### config.mk
export PLATFORM = asap7
export DESIGN_NAME = sysid_reader
export DESIGN_NICKNAME = d
export VERILOG_FILES = /design/src/rtl/sysid_reader.sv
export SDC_FILE = /design/constraint.sdc
export NUM_CORES = 1
export LEC_CHECK = 0
export ABC_CLOCK_PERIOD_IN_PS = 280
export BUFFER_PORTS_ARGS = -buffer_cell BUFx4_ASAP7_75t_R
export CELL_PAD_IN_SITES_DETAIL_PLACEMENT = 1
export CELL_PAD_IN_SITES_GLOBAL_PLACEMENT = 2
export CORE_ASPECT_RATIO = 0.5
export CORE_UTILIZATION = 31
export CORNER = TC
export DETAILED_ROUTE_END_ITERATION = 7
export GPL_TIMING_DRIVEN = 0
export PLACE_DENSITY = 0.81
export SKIP_CTS_REPAIR_TIMING = 1
export SLEW_MARGIN = 20
export SYNTH_ARGS = -nofsm -noshare
export SYNTH_HDL_FRONTEND = slang
export SYNTH_SLANG_ARGS = --single-unit
### constraint.sdc
# times in ps, capacitances in fF
create_clock -name clock -period 280 [get_ports clock]
set_clock_uncertainty 15 [all_clocks]
set_input_delay 70 -clock clock [delete_from_list [all_inputs] [get_ports clock]]
set_output_delay 70 -clock clock [all_outputs]
set_load 5 [all_outputs]
### src/rtl/sysid_reader.sv
// sysid_reader: reads the ID word and then the build timestamp word from an
// Avalon-MM sysid slave, compares each against the expected values and
// reports the outcome through sticky result flags and a one-cycle done pulse.
// A per-transaction cycle counter aborts the sequence when the slave hangs.
module sysid_reader #(
    parameter logic [31:0] EXPECTED_ID        = 32'h04000000,
    parameter logic [31:0] EXPECTED_TIMESTAMP = 32'h544FD5CA,
    parameter int          TIMEOUT_CYCLES     = 255
) (
    input  logic        clock,
    input  logic        reset,
    input  logic        start,
    output logic        avm_address,
    output logic        avm_read,
    input  logic [31:0] avm_readdata,
    input  logic        avm_waitrequest,
    input  logic        avm_readdatavalid,
    output logic        busy,
    output logic        done,
    output logic [31:0] id_value,
    output logic [31:0] ts_value,
    output logic        id_ok,
    output logic        ts_ok,
    output logic        timeout_err
);

    typedef enum logic [2:0] {
        IDLE    = 3'd0,
        REQ_ID  = 3'd1,
        WAIT_ID = 3'd2,
        REQ_TS  = 3'd3,
        WAIT_TS = 3'd4,
        FINISH  = 3'd5
    } state_t;

    localparam logic [15:0] TMO_LIMIT = 16'(TIMEOUT_CYCLES);

    state_t      state, state_nxt;
    logic [15:0] tmo_cnt;
    logic        in_req, in_wait, tmo_hit, accept, capture;
    logic        id_phase, ts_phase;

    // Decode the current state into Avalon outputs and transaction events.
    // The request is dropped in the cycle the limit is reached so the slave
    // can never accept a read that the FSM is about to abandon.
    always_comb begin
        in_req      = (state == REQ_ID) || (state == REQ_TS);
        in_wait     = (state == WAIT_ID) || (state == WAIT_TS);
        id_phase    = (state == REQ_ID) || (state == WAIT_ID);
        ts_phase    = (state == REQ_TS) || (state == WAIT_TS);
        tmo_hit     = (in_req || in_wait) && (tmo_cnt == TMO_LIMIT);
        avm_read    = in_req && !tmo_hit;
        avm_address = ts_phase;
        accept      = avm_read && !avm_waitrequest;
        // Data counts only once the request is accepted (same cycle or later).
        capture     = !tmo_hit && avm_readdatavalid && (in_wait || accept);
        busy        = (state != IDLE);
        done        = (state == FINISH);
    end

    // Next-state selection; timeout takes priority over late data.
    always_comb begin
        state_nxt = state;
        case (state)
            IDLE:    if (start) state_nxt = REQ_ID;
            REQ_ID:  if (tmo_hit)      state_nxt = FINISH;
                     else if (capture) state_nxt = REQ_TS;
                     else if (accept)  state_nxt = WAIT_ID;
            WAIT_ID: if (tmo_hit)      state_nxt = FINISH;
                     else if (capture) state_nxt = REQ_TS;
            REQ_TS:  if (tmo_hit)      state_nxt = FINISH;
                     else if (capture) state_nxt = FINISH;
                     else if (accept)  state_nxt = WAIT_TS;
            WAIT_TS: if (tmo_hit || capture) state_nxt = FINISH;
            FINISH:  state_nxt = IDLE;
            default: state_nxt = IDLE;
        endcase
    end

    // State register.
    always_ff @(posedge clock) begin
        if (reset) state <= IDLE;
        else       state <= state_nxt;
    end

    // Transaction timer: restarts on entry to each request state, counts
    // while a transaction is open and holds at zero otherwise.
    always_ff @(posedge clock) begin
        if (reset)
            tmo_cnt <= '0;
        else if ((state_nxt == REQ_ID && state != REQ_ID) ||
                 (state_nxt == REQ_TS && state != REQ_TS))
            tmo_cnt <= '0;
        else if ((in_req || in_wait) && !tmo_hit)
            tmo_cnt <= tmo_cnt + 16'd1;
        else
            tmo_cnt <= '0;
    end

    // Result capture: cleared by an accepted start, then updated as each
    // word arrives; held unchanged from FINISH until the next start.
    always_ff @(posedge clock) begin
        if (reset || (state == IDLE && start)) begin
            id_value    <= '0;
            ts_value    <= '0;
            id_ok       <= 1'b0;
            ts_ok       <= 1'b0;
            timeout_err <= 1'b0;
        end else begin
            if (tmo_hit)
                timeout_err <= 1'b1;
            if (capture && id_phase) begin
                id_value <= avm_readdata;
                id_ok    <= (avm_readdata == EXPECTED_ID);
            end
            if (capture && ts_phase) begin
                ts_value <= avm_readdata;
                ts_ok    <= (avm_readdata == EXPECTED_TIMESTAMP);
            end
        end
    end

endmodule

# Word level (Yosys, flattened, before mapping)
# Index checks and enable logic that the tools add are counted.
[classes]
n_addsub = 1
multipliers = 0
div = 0
order_cmp = 0
eq_ne = 12
shift = 0
n_mux = 11
n_bitwise = 1
n_reduce_logical = 25
[ops]
columns = ["operator", "count"]
rows = [
  ["$eq 32x27->1 const B", 1],
  ["$eq 32x31->1 const B", 1],
  ["$mux 3", 10],
  ["$add 16x1->16 const B", 1],
  ["$eq 16x8->1 const B", 1],
  ["$pmux 3 s5", 1],
  ["$logic_and 1x1->1", 11],
  ["$eq 3x2->1 const B", 3],
  ["$logic_or 1x1->1", 9],
  ["$eq 3x1->1 const B", 2],
  ["$eq 3x3->1 const B", 2],
  ["$logic_not 3->1", 1],
  ["$ne 3x1->1 const B", 1],
  ["$ne 3x2->1 const B", 1],
  ["$reduce_bool 3->1", 1],
  ["$reduce_or 3->1", 1],
  ["$logic_not 1->1", 2],
  ["$not 1->1", 1],
]
[word_totals]
regBits = 86
latch_bits = 0
ramBits = 0
romBits = 0
inputBits = 37
out_inout_bits = 71
wordCells = 57
n_memories = 0

# Depth between registers and ports, before layout
# Gate-level depths: netlist (run 1).
[depth]
depth_word = 16
ltp_mapped = 8
ltp_nobuf = 5

# Least setup slack after synthesis (run 1)
# Ideal clock, no wire load.
[synth_path]
path_type = "reg-to-output"
start = "register tmo_cnt[1]"
end = "output port avm_read"
t_arrival_ps = 236.2
t_required_ps = 195.0
slack_ps = -41.2
path_stages_with_launch = 6
path_cell_list = "DFFHQNx1 OR5x1 OR3x1 BUFx3 NOR2x1 NOR2x1"
[synth_via]
elab_chain_len = 4
[synth_lines]
columns = ["item", "line", "text"]
rows = [
  ["start, declared", "39", "logic [15:0] tmo_cnt;"],
  ["start signal, assigned", "95", "tmo_cnt <= tmo_cnt + 16'd1;"],
  ["$eq 16x8->1", "51", "tmo_hit = (in_req || in_wait) && (tmo_cnt == TMO_LIMIT);"],
  ["$logic_and 1x1->1", "51", ""],
  ["$logic_not 1->1", "52", "avm_read = in_req && !tmo_hit;"],
  ["$logic_and 1x1->1", "52", ""],
  ["end, declared", "14", "output logic avm_read,"],
]
# Every way passes these cells.

# Worst setup path in the final report (run 1)
[layout_path]
start = "register tmo_cnt[0]"
end = "output port avm_read"
# The elaborated chain is that of the path after synthesis.

==> results.md, run 1 <==
* Fill count at 1148
* Fraction of layout cells with a size suffix above 1 at 0.5000
* Area Growth Syn to Fin at 37.50%
* Maximum root-to-sink buffer count at 2
* CP max FO at 5
* Mapped cell area at 55.48 sq um
* Cell area after placement at 69.30 sq um
* Vias at 4608
* Clock latency at the later pin of the worst-skew pair at 65 ps
* Setup CP Type: reg2out
* Commonest cells in the netlist: 86 x DFFHQNx1, 77 x INVx1, 70 x OR3x1
* Vias in the first global route at 4174
* Final min period at 397.8 ps
* WHS Endpoint: state[2]
* # IOs at 108
* Peak Freq at 2514 MHz
* Min-delay worst type: in2reg
* Status: finished with violations
* Core area at 173.0 sq um
* Hold Startpoint: reset
* Hold path cells at 3
* Root Buffer: BUFx4
* DR DRC count at 0
* Wire per inst at 2.252 um
* Synth unique cells at 28
* Area of the multi-input gates at 24.98 sq um
* DR iter-0 viols at 84
* Max H-tree Level at 3
* Synthesized flop and latch total at 86
* Routed Antenna Nets at 0
* Hpwl dp at 1084 um
* Worst-path clk slew at 27 ps
* DRT Pass-1 Iters at 3
* Top cell type's share of synthesized area at 0.4520
* Sequential cell area fraction in the yosys report at 0.4520
* Reg-to-Reg End: id_value[28]
* Cells after DPL at 610
* Leading area contributor after synthesis: DFFHQNx1
* Data arrival, critical path at 313 ps
* Hold Vio Cnt, Final at 0
* Primary FF master, synth: DFFHQNx1
* Final non-filler cell total at 666
* Design Area, Final at 76.28 sq um
* Relative slew slack at 0.7275
* N_diodes at 0
* Placer Congestion at 0.5424
* Startpoint Class: flop
* Post-synth ARST share at 0
* Clock Sinks at 86
* Largest net degree at the start of global routing at 15
* Remaining Overflow, GRT at 0
* Endpoint class of the critical path: primary output
* Most common cell in the netlist: DFFHQNx1
* Row Count at 34
* Routed Wire Length at 1500 um
* Synth Net Count at 472
* Reg2reg setup slack at -60 ps
* M2 wire length at 655 um
* Reg2Reg Depth at 10
* Fin. max-slew vios at 0
* Die height at 11.46 um
* RSZ-0062 raised after global routing: true
* Cells after synthesis at 435
* Inserted Clock Buffers at 9
* P_leak at 89.81 nW
* Setup violations, final at 88
* Mean Syn Cell Area at 0.1275 sq um
* CTS tree: built
* Final WS setup at -117.8 ps
* First-pass GRT wire length at 2169 um
* Die area at 239.7 sq um
* Synth area leaders: DFFHQNx1 45%, OA211x2 14%, OR3x1 11%
* Crit share post-route at 1.421
* Place WS at -73.51 ps
* Overall global routing resource usage at 0.07115
* Required time of the critical path at 195 ps
* Initial Utilization at 0.3207
* Max cap viols at 0
* M3 routed WL at 695 um
* M4 wire length at 83 um
* Reg-to-Reg Start: state[1]
* Fin nets at 630
* Worst Max-Slew Pin Slew at 87.20 ps
* Cell Pwr Density at 10040 nW/um^2
* FF+latch area at 25.08 sq um
* DR vias/cell at 6.919
* I/O Buffers at 107
* Yosys warns at 1
* Peak VDD IR at 3.118 mV
* Violated checks: negative setup slack
* Chip Width at 20.92 um
kinds of logic (layout without fill, tap and decap cells):
kind of cell / after synthesis / in the layout / share of synthesized area
flip-flops: 86 / 86 / 0.4520
AND/OR/NAND/NOR: 147 / 147 / 0.2410
XOR/XNOR: 7 / 7 / 0.02024
buffers and inverters: 110 / 273 / 0.1083
AO/OA/AOI/OAI: 85 / 85 / 0.1784
cell type report:
cell class	instances	share of cell area
Sequential cell	86	0.3287
Multi-Input combinational cell	239	0.3274
Timing Repair Buffer	148	0.1992
Buffer	32	0.04683
Inverter	77	0.04549
Tap cell	68	0.02599
Clock buffer	13	0.02294
Clock inverter	3	0.003440
critical path: stages (launching register included):
cell and delay [ps]:
DFFHQNx1 56, BUFx6f 23, OR5x1 60, OR3x1 37, BUFx6f 21, NOR2x2 16, NOR2x2 13, BUFx6f 21
routing by layer:
metal | up-vias | GRT usage | part of all wire
M3 | 225 | 0.1336 | 0.46
M2 | 2489 | 0.1705 | 0.44
M5 | 0 | 0.02217 | 0.043
M4 | 83 | 0.02174 | 0.055
M1 | 1811 | - | -
M6 | 0 | 0 | 0
M7 | - | 0 | 0
registers in the layout (all words and copies together), names as in the netlist:
signal	flops
tmo_cnt	16
state	3
timeout_err	1
id_ok	1
ts_ok	1
ts_value	32
id_value	32
report_power, final:
group	internal, mW	switching [mW]	leakage [nW]
clock	0.124	0.130	2.61
combinational	0.0661	0.0737	68.4
sequential	0.370	0.00195	18.8
per-stage QoR:
stage	total power, mW	TNS, ps	utilization	hold WS (ps)
detailed placement	0.5051	-3979	0.4006	54.20
floorplan	0.4633	-1887	-	50.33
global placement	0.5050	-3937	0.4006	54.10
CTS	0.7476	-4583	0.4122	1.379
global route	0.7861	-5269	0.4409	15.19
finish	0.7660	-4595	0.4409	18.68
placed cells by master, fill, tap and decap left out, drive strengths merged, types with 3 or more instances in the layout:
cell	n
DFFHQN	86
NOR2	10
AO21	6
AND3	13
OA211	68
AND2	9
INV	80
AND4	11
OR4	9
OR2	4
OR5	3
XOR2	6
BUF	193
OA21	3
NAND2	15
OR3	70
worst max-delay path by stage:
stage,startpoint,to,slack [ps],cells past startpoint
4_1_cts,tmo_cnt[0],avm_read,-149,7
3_5_place_dp,tmo_cnt[0],avm_read,-74,7
6_report,tmo_cnt[0],avm_read,-118,7
3_3_place_gp,tmo_cnt[0],avm_read,-73,7
5_1_grt,tmo_cnt[0],avm_read,-129,7
2_1_floorplan,tmo_cnt[0],tmo_cnt[14],-40,8
Note: power is estimated with default switching activity, not from simulation.
==> run 2: changes to the inputs <==
--- a/config.mk
+++ b/config.mk
@@ -15,6 +15,7 @@
 export DETAILED_ROUTE_END_ITERATION = 7
 export GPL_TIMING_DRIVEN = 0
 export PLACE_DENSITY = 0.81
+export SETUP_SLACK_MARGIN = 40.0
 export SKIP_CTS_REPAIR_TIMING = 1
 export SLEW_MARGIN = 20
 export SYNTH_ARGS = -nofsm -noshare
==> results.md, run 2 (same netlist as run 1, synthesis figures left out) <==
* Fin nets at 641 (was 630)
* Wire per inst at 2.256 um (was 2.252 um)
* GR Util M3 at 0.1307 (was 0.1336)
* DRT Pass-1 Iters at 4 (was 3)
* Cell area after placement at 69.44 sq um (was 69.30 sq um)
* Inserted Clock Buffers at 9 (unchanged)
* Setup CP Type: reg2out (unchanged)
* Commonest cells after routing, fill and taps aside: 86 x DFFHQNx1, 79 x BUFx4, 70 x OR3x1 (was 112 x BUFx4, 86 x DFFHQNx1, 74 x INVx1)
* Cell Pwr Density at 9203 nW/um^2 (was 10040 nW/um^2)
* DR vias/cell at 6.978 (was 6.919)
* Routed Antenna Nets at 0 (unchanged)
* Max cap viols at 0 (unchanged)
* Worst Max-Slew Pin Slew at 108.2 ps (was 87.20 ps)
* Worst-path clk slew at 26 ps (was 27 ps)
* Routed Wire Length at 1525 um (was 1500 um)
* # IOs at 108 (unchanged)
* Top flop regs: id_value x32, ts_value x32, tmo_cnt x16 (unchanged)
* Required time of the critical path at 195 ps (about the same)
* Peak Freq at 2573 MHz (was 2514 MHz)
* Core area at 173.0 sq um (unchanged)
* Data arrival, critical path at 304 ps (was 313 ps)
* CTS tree: built (unchanged)
* Status: finished with violations (unchanged)
* Die area at 239.7 sq um (unchanged)
* M4 global-route usage at 0.02240 (was 0.02174)
* Remaining Overflow, GRT at 0 (unchanged)
* Design Area, Final at 78.66 sq um (was 76.28 sq um)
* Startpoint Class: flop (unchanged)
* N_diodes at 0 (unchanged)
* Die height at 11.46 um (unchanged)
* Hpwl dp at 1085 um (was 1084 um)
* Leading cell type in the layout, fill and taps excluded: DFFHQNx1 (was BUFx4)
* Setup violations, final at 89 (was 88)
* Clock Sinks at 86 (unchanged)
* Crit share post-route at 1.388 (was 1.421)
* RSZ-0062 raised after global routing: true (unchanged)
* Chip Width at 20.92 um (unchanged)
* Placer Congestion at 0.5418 (was 0.5424)
* Min-delay worst type: in2reg (unchanged)
* Maximum root-to-sink buffer count at 2 (unchanged)
* Reg2Reg Depth at 9 (was 10)
* Hold path cells at 2 (was 3)
* CP max FO at 5 (unchanged)
* Hold Vio Cnt, Final at 0 (unchanged)
* Fin. max-slew vios at 0 (unchanged)
* Area Growth Syn to Fin at 41.79% (was 37.50%)
* DR iter-0 viols at 68 (was 84)
* Relative slew slack at 0.6619 (was 0.7275)
* Place WS at -73.37 ps (was -73.51 ps)
* P_leak at 98.59 nW (was 89.81 nW)
* Final TNS setup at -4219 ps (was -4595 ps)
* Initial Utilization at 0.3207 (unchanged)
* Violated checks: negative setup slack (unchanged)
* Endpoint class of the critical path: primary output (unchanged)
* Root Buffer: BUFx4 (unchanged)
* Vias at 4717 (was 4608)
* DR DRC count at 0 (unchanged)
* Vias in the first global route at 4167 (was 4174)
* M2 track demand over resource at 0.1688 (was 0.1705)
* First-pass GRT wire length at 2147 um (was 2169 um)
* Max H-tree Level at 3 (unchanged)
* Peak VDD IR at 2.568 mV (was 3.118 mV)
* Clock latency at the later pin of the worst-skew pair at 65 ps (about the same)
* Fraction of layout cells with a size suffix above 1 at 0.5576 (was 0.5000)
* I/O Buffers at 107 (unchanged)
* GR peak layer: M2 (unchanged)
* Largest net degree at the start of global routing at 14 (was 15)
* Final WS setup at -108.7 ps (was -117.8 ps)
* Final min period at 388.7 ps (was 397.8 ps)
* Row Count at 34 (unchanged)
* Overall global routing resource usage at 0.07095 (was 0.07115)
run 2: layer usage:
layer,wire (um),share of wire,vias up
M6,0,0,0
M2,658,0.43,2560
M4,93,0.061,88
M1,-,-,1833
M3,702,0.46,234
M5,70,0.046,2
M7,0,0,-
run 2: final timing paths:
kind              start         end  slack (ps)
max          tmo_cnt[0]    avm_read        -109
max reg2reg  tmo_cnt[0]  tmo_cnt[8]         -68
min reg2reg  tmo_cnt[7]  tmo_cnt[7]          55
min               reset    state[2]           5
run 2: cell type report:
class                           instances  area (sq um)
Fill cell                            1131         94.35
Clock inverter                          3        0.2187
Timing Repair Buffer                  157         17.53
Inverter                               77         3.937
Buffer                                 33         3.718
Sequential cell                        86         25.08
Clock buffer                           12         1.312
Tap cell                               68         1.983
Multi-Input combinational cell        240         24.89
run 2: report_power, final:
group | switching, mW | internal [mW]
Combinational | 0.0743 | 0.0656
Clock | 0.124 | 0.0873
Sequential | 0.00218 | 0.370
Total | 0.201 | 0.523
run 2: per-stage QoR:
step / power, mW / utilization / cells / hold WS, ps
after floorplan: 0.4646 / - / 435 / 50.33
after global placement: 0.5059 / 0.4014 / 610 / 53.24
after detailed placement: 0.5064 / 0.4014 / 610 / 53.96
after CTS: 0.7055 / 0.4102 / 625 / 3.137
after global routing: 0.7455 / 0.4547 / 676 / 1.564
final: 0.7239 / 0.4547 / 676 / 4.983
run 2: worst max-delay path, cell delays in order (launching register included):
cell and delay [ps]:
DFFHQNx1 56, BUFx6f 23, OR5x1 54, OR3x1 35
BUFx6f 20, NOR2x2 16, NOR2x2 13, BUFx6f 20
==> run 3: changes to the inputs <==
--- a/config.mk
+++ b/config.mk
@@ -16,7 +16,6 @@
 export GPL_TIMING_DRIVEN = 0
 export PLACE_DENSITY = 0.81
 export SETUP_SLACK_MARGIN = 40.0
-export SKIP_CTS_REPAIR_TIMING = 1
 export SLEW_MARGIN = 20
 export SYNTH_ARGS = -nofsm -noshare
 export SYNTH_HDL_FRONTEND = slang
==> results.md, run 3 (same netlist as run 1, synthesis figures left out) <==
* Routed Wire Length at 1552 um (was 1525 um)
* Root Buffer: BUFx4 (unchanged)
* Leading cell type in the layout, fill and taps excluded: BUFx6f (was DFFHQNx1)
* DRT Pass-1 Iters at 3 (was 4)
* Max H-tree Level at 3 (unchanged)
* Peak Freq at 2672 MHz (was 2573 MHz)
* Routed Antenna Nets at 0 (unchanged)
* Setup violations, final at 90 (was 89)
* Die height at 11.46 um (unchanged)
* Chip Width at 20.92 um (unchanged)
* CP max FO at 2 (was 5)
* Relative slew slack at 0.6437 (was 0.6619)
* Crit path largest cell delay at 56 ps (about the same)
* Cell family with most CP delay: simple AND/OR/NAND/NOR gates (unchanged)
* Remaining Overflow, GRT at 0 (unchanged)
* N_diodes at 0 (unchanged)
* Inserted Clock Buffers at 9 (unchanged)
* GR peak layer: M2 (unchanged)
* Clock Sinks at 86 (unchanged)
* Setup CP Type: reg2out (unchanged)
* RSZ-0062 raised after global routing: true (unchanged)
* Top flop regs: id_value x32, ts_value x32, tmo_cnt x16 (unchanged)
* Status: finished with violations (unchanged)
* Data arrival, critical path at 289 ps (was 304 ps)
* Endpoint class of the critical path: primary output (unchanged)
* Startpoint Class: flop (unchanged)
* Placer Congestion at 0.5418 (unchanged)
* Worst path depth at 7 (unchanged)
* Commonest cells after routing, fill and taps aside: 105 x BUFx6f, 86 x DFFHQNx1, 70 x OR3x1 (was 86 x DFFHQNx1, 79 x BUFx4, 70 x OR3x1)
* DR DRC count at 0 (unchanged)
* Min Hold Slack at 5.817 ps (was 4.983 ps)
* DR vias/cell at 6.872 (was 6.978)
* Fin nets at 652 (was 641)
* Peak VDD IR at 2.442 mV (was 2.568 mV)
* Cells after DPL at 610 (unchanged)
* Overall global routing resource usage at 0.07710 (was 0.07095)
* # IOs at 108 (unchanged)
* Largest net degree at the start of global routing at 14 (unchanged)
* Worst path most repeated cell: BUFx6f (unchanged)
* Required time of the critical path at 195 ps (about the same)
* Final TNS setup at -5272 ps (was -4219 ps)
* Wire per inst at 2.259 um (was 2.256 um)
* Worst path cell trace: BUFx6f > OR5x1 > OR3x1 > BUFx6f > NOR2x2 > NOR2x2 > BUFx6f (unchanged)
* Initial Utilization at 0.3207 (unchanged)
* DR iter-0 viols at 91 (was 68)
* Reg2Reg Depth at 10 (was 9)
* Clock latency at the later pin of the worst-skew pair at 65 ps (about the same)
* Max cap viols at 0 (unchanged)
* Worst-path clk slew at 26 ps (about the same)
* Row Count at 34 (unchanged)
* Critical path buffers and inverters at 3 (unchanged)
* P_leak at 108.6 nW (was 98.59 nW)
* GR Util M3 at 0.1471 (was 0.1307)
* Final min period at 374.2 ps (was 388.7 ps)
* Fraction of layout cells with a size suffix above 1 at 0.5929 (was 0.5576)
* CTS tree: built (unchanged)
* Hpwl dp at 1085 um (unchanged)
* Min-delay worst type: in2reg (unchanged)
* Violated checks: negative setup slack (unchanged)
* Cell Pwr Density at 8923 nW/um^2 (was 9203 nW/um^2)
* Core area at 173.0 sq um (unchanged)
* Final non-filler cell total at 687 (was 676)
* Area Growth Syn to Fin at 47.57% (was 41.79%)
* First-pass GRT wire length at 2330 um (was 2147 um)
* Crit share post-route at 1.337 (was 1.388)
* CP max-delay cell: DFFHQNx1 (unchanged)
* Hold path cells at 2 (unchanged)
* Hold Vio Cnt, Final at 0 (unchanged)
* M2 track demand over resource at 0.1797 (was 0.1688)
* Die area at 239.7 sq um (unchanged)
* Worst Max-Slew Pin Slew at 114.0 ps (was 108.2 ps)
* CTS Hold Bufs at 0
* Vias at 4721 (was 4717)
* Maximum root-to-sink buffer count at 2 (unchanged)
* Final WS setup at -94.22 ps (was -108.7 ps)
* Vias in the first global route at 4478 (was 4167)
* I/O Buffers at 107 (unchanged)
* Fin. max-slew vios at 0 (unchanged)
* M4 global-route usage at 0.02272 (was 0.02240)
run 3: changes by cell type in the layout (fill, tap and decap cells not counted), moves of 3 or more:
cell	before	now
BUFx6f	64	105
BUFx4	79	45
INVx1	44	26
INVx2	31	49
BUFx3	41	46
AND2x2	9	6
AND2x4	0	3
run 3: where the power goes:
group	total (mW)	switching, mW	leakage [nW]	internal, mW
clock	0.212	0.125	1.82	0.0873
combinational	0.146	0.0757	88.0	0.0700
sequential	0.373	0.00242	18.8	0.370
total	0.731	0.203	109	0.527
run 3: worst paths after layout:
kind,slack [ps],end,start
setup / recovery,-94,avm_read,tmo_cnt[0]
hold / removal,6,state[2],reset
setup reg to reg,-65,id_value[8],tmo_cnt[0]
hold reg to reg,54,tmo_cnt[7],tmo_cnt[7]
run 3: layer usage:
| metal | wire length (um) | vias to the layer above | part of all wire |
|---|---|---|---|
| M3 | 711 | 220 | 0.46 |
| M1 | - | 1855 | - |
| M5 | 76 | 2 | 0.049 |
| M6 | 0 | 0 | 0 |
| M4 | 90 | 89 | 0.058 |
| M7 | 0 | - | 0 |
| M2 | 673 | 2555 | 0.43 |
run 3: layout make-up:
class | instances | area [sq um]
Clock buffer | 12 | 1.312
Fill cell | 1124 | 91.14
Timing Repair Buffer | 168 | 20.47
Clock inverter | 3 | 0.2187
Sequential cell | 86 | 25.08
Multi-Input combinational cell | 240 | 25.00
Tap cell | 68 | 1.983
Buffer | 33 | 3.601
Inverter | 77 | 4.199
run 3: metrics by stage:
stage	power, mW	utilization	instance area (sq um)	setup slack [ps]
6_report	0.7305	0.4732	81.87	-94.22
4_1_cts	0.7275	0.4561	78.91	-101.5
3_3_place_gp	0.5059	0.4014	69.44	-73.59
2_1_floorplan	0.4646	-	56.54	-39.99
3_5_place_dp	0.5064	0.4014	69.44	-73.37
5_1_grt	0.7515	0.4732	81.87	-103.7
run 3: timing repair:
item / 4_1_cts / 5_1_grt
gates cloned: 8 / 0
resized for setup: 201 / 30
setup buffers: 29 / 25
endpoints found under the setup margin: 157 / 157
pin swaps: 5 / 12
hold endpoints to repair: 0 / 0
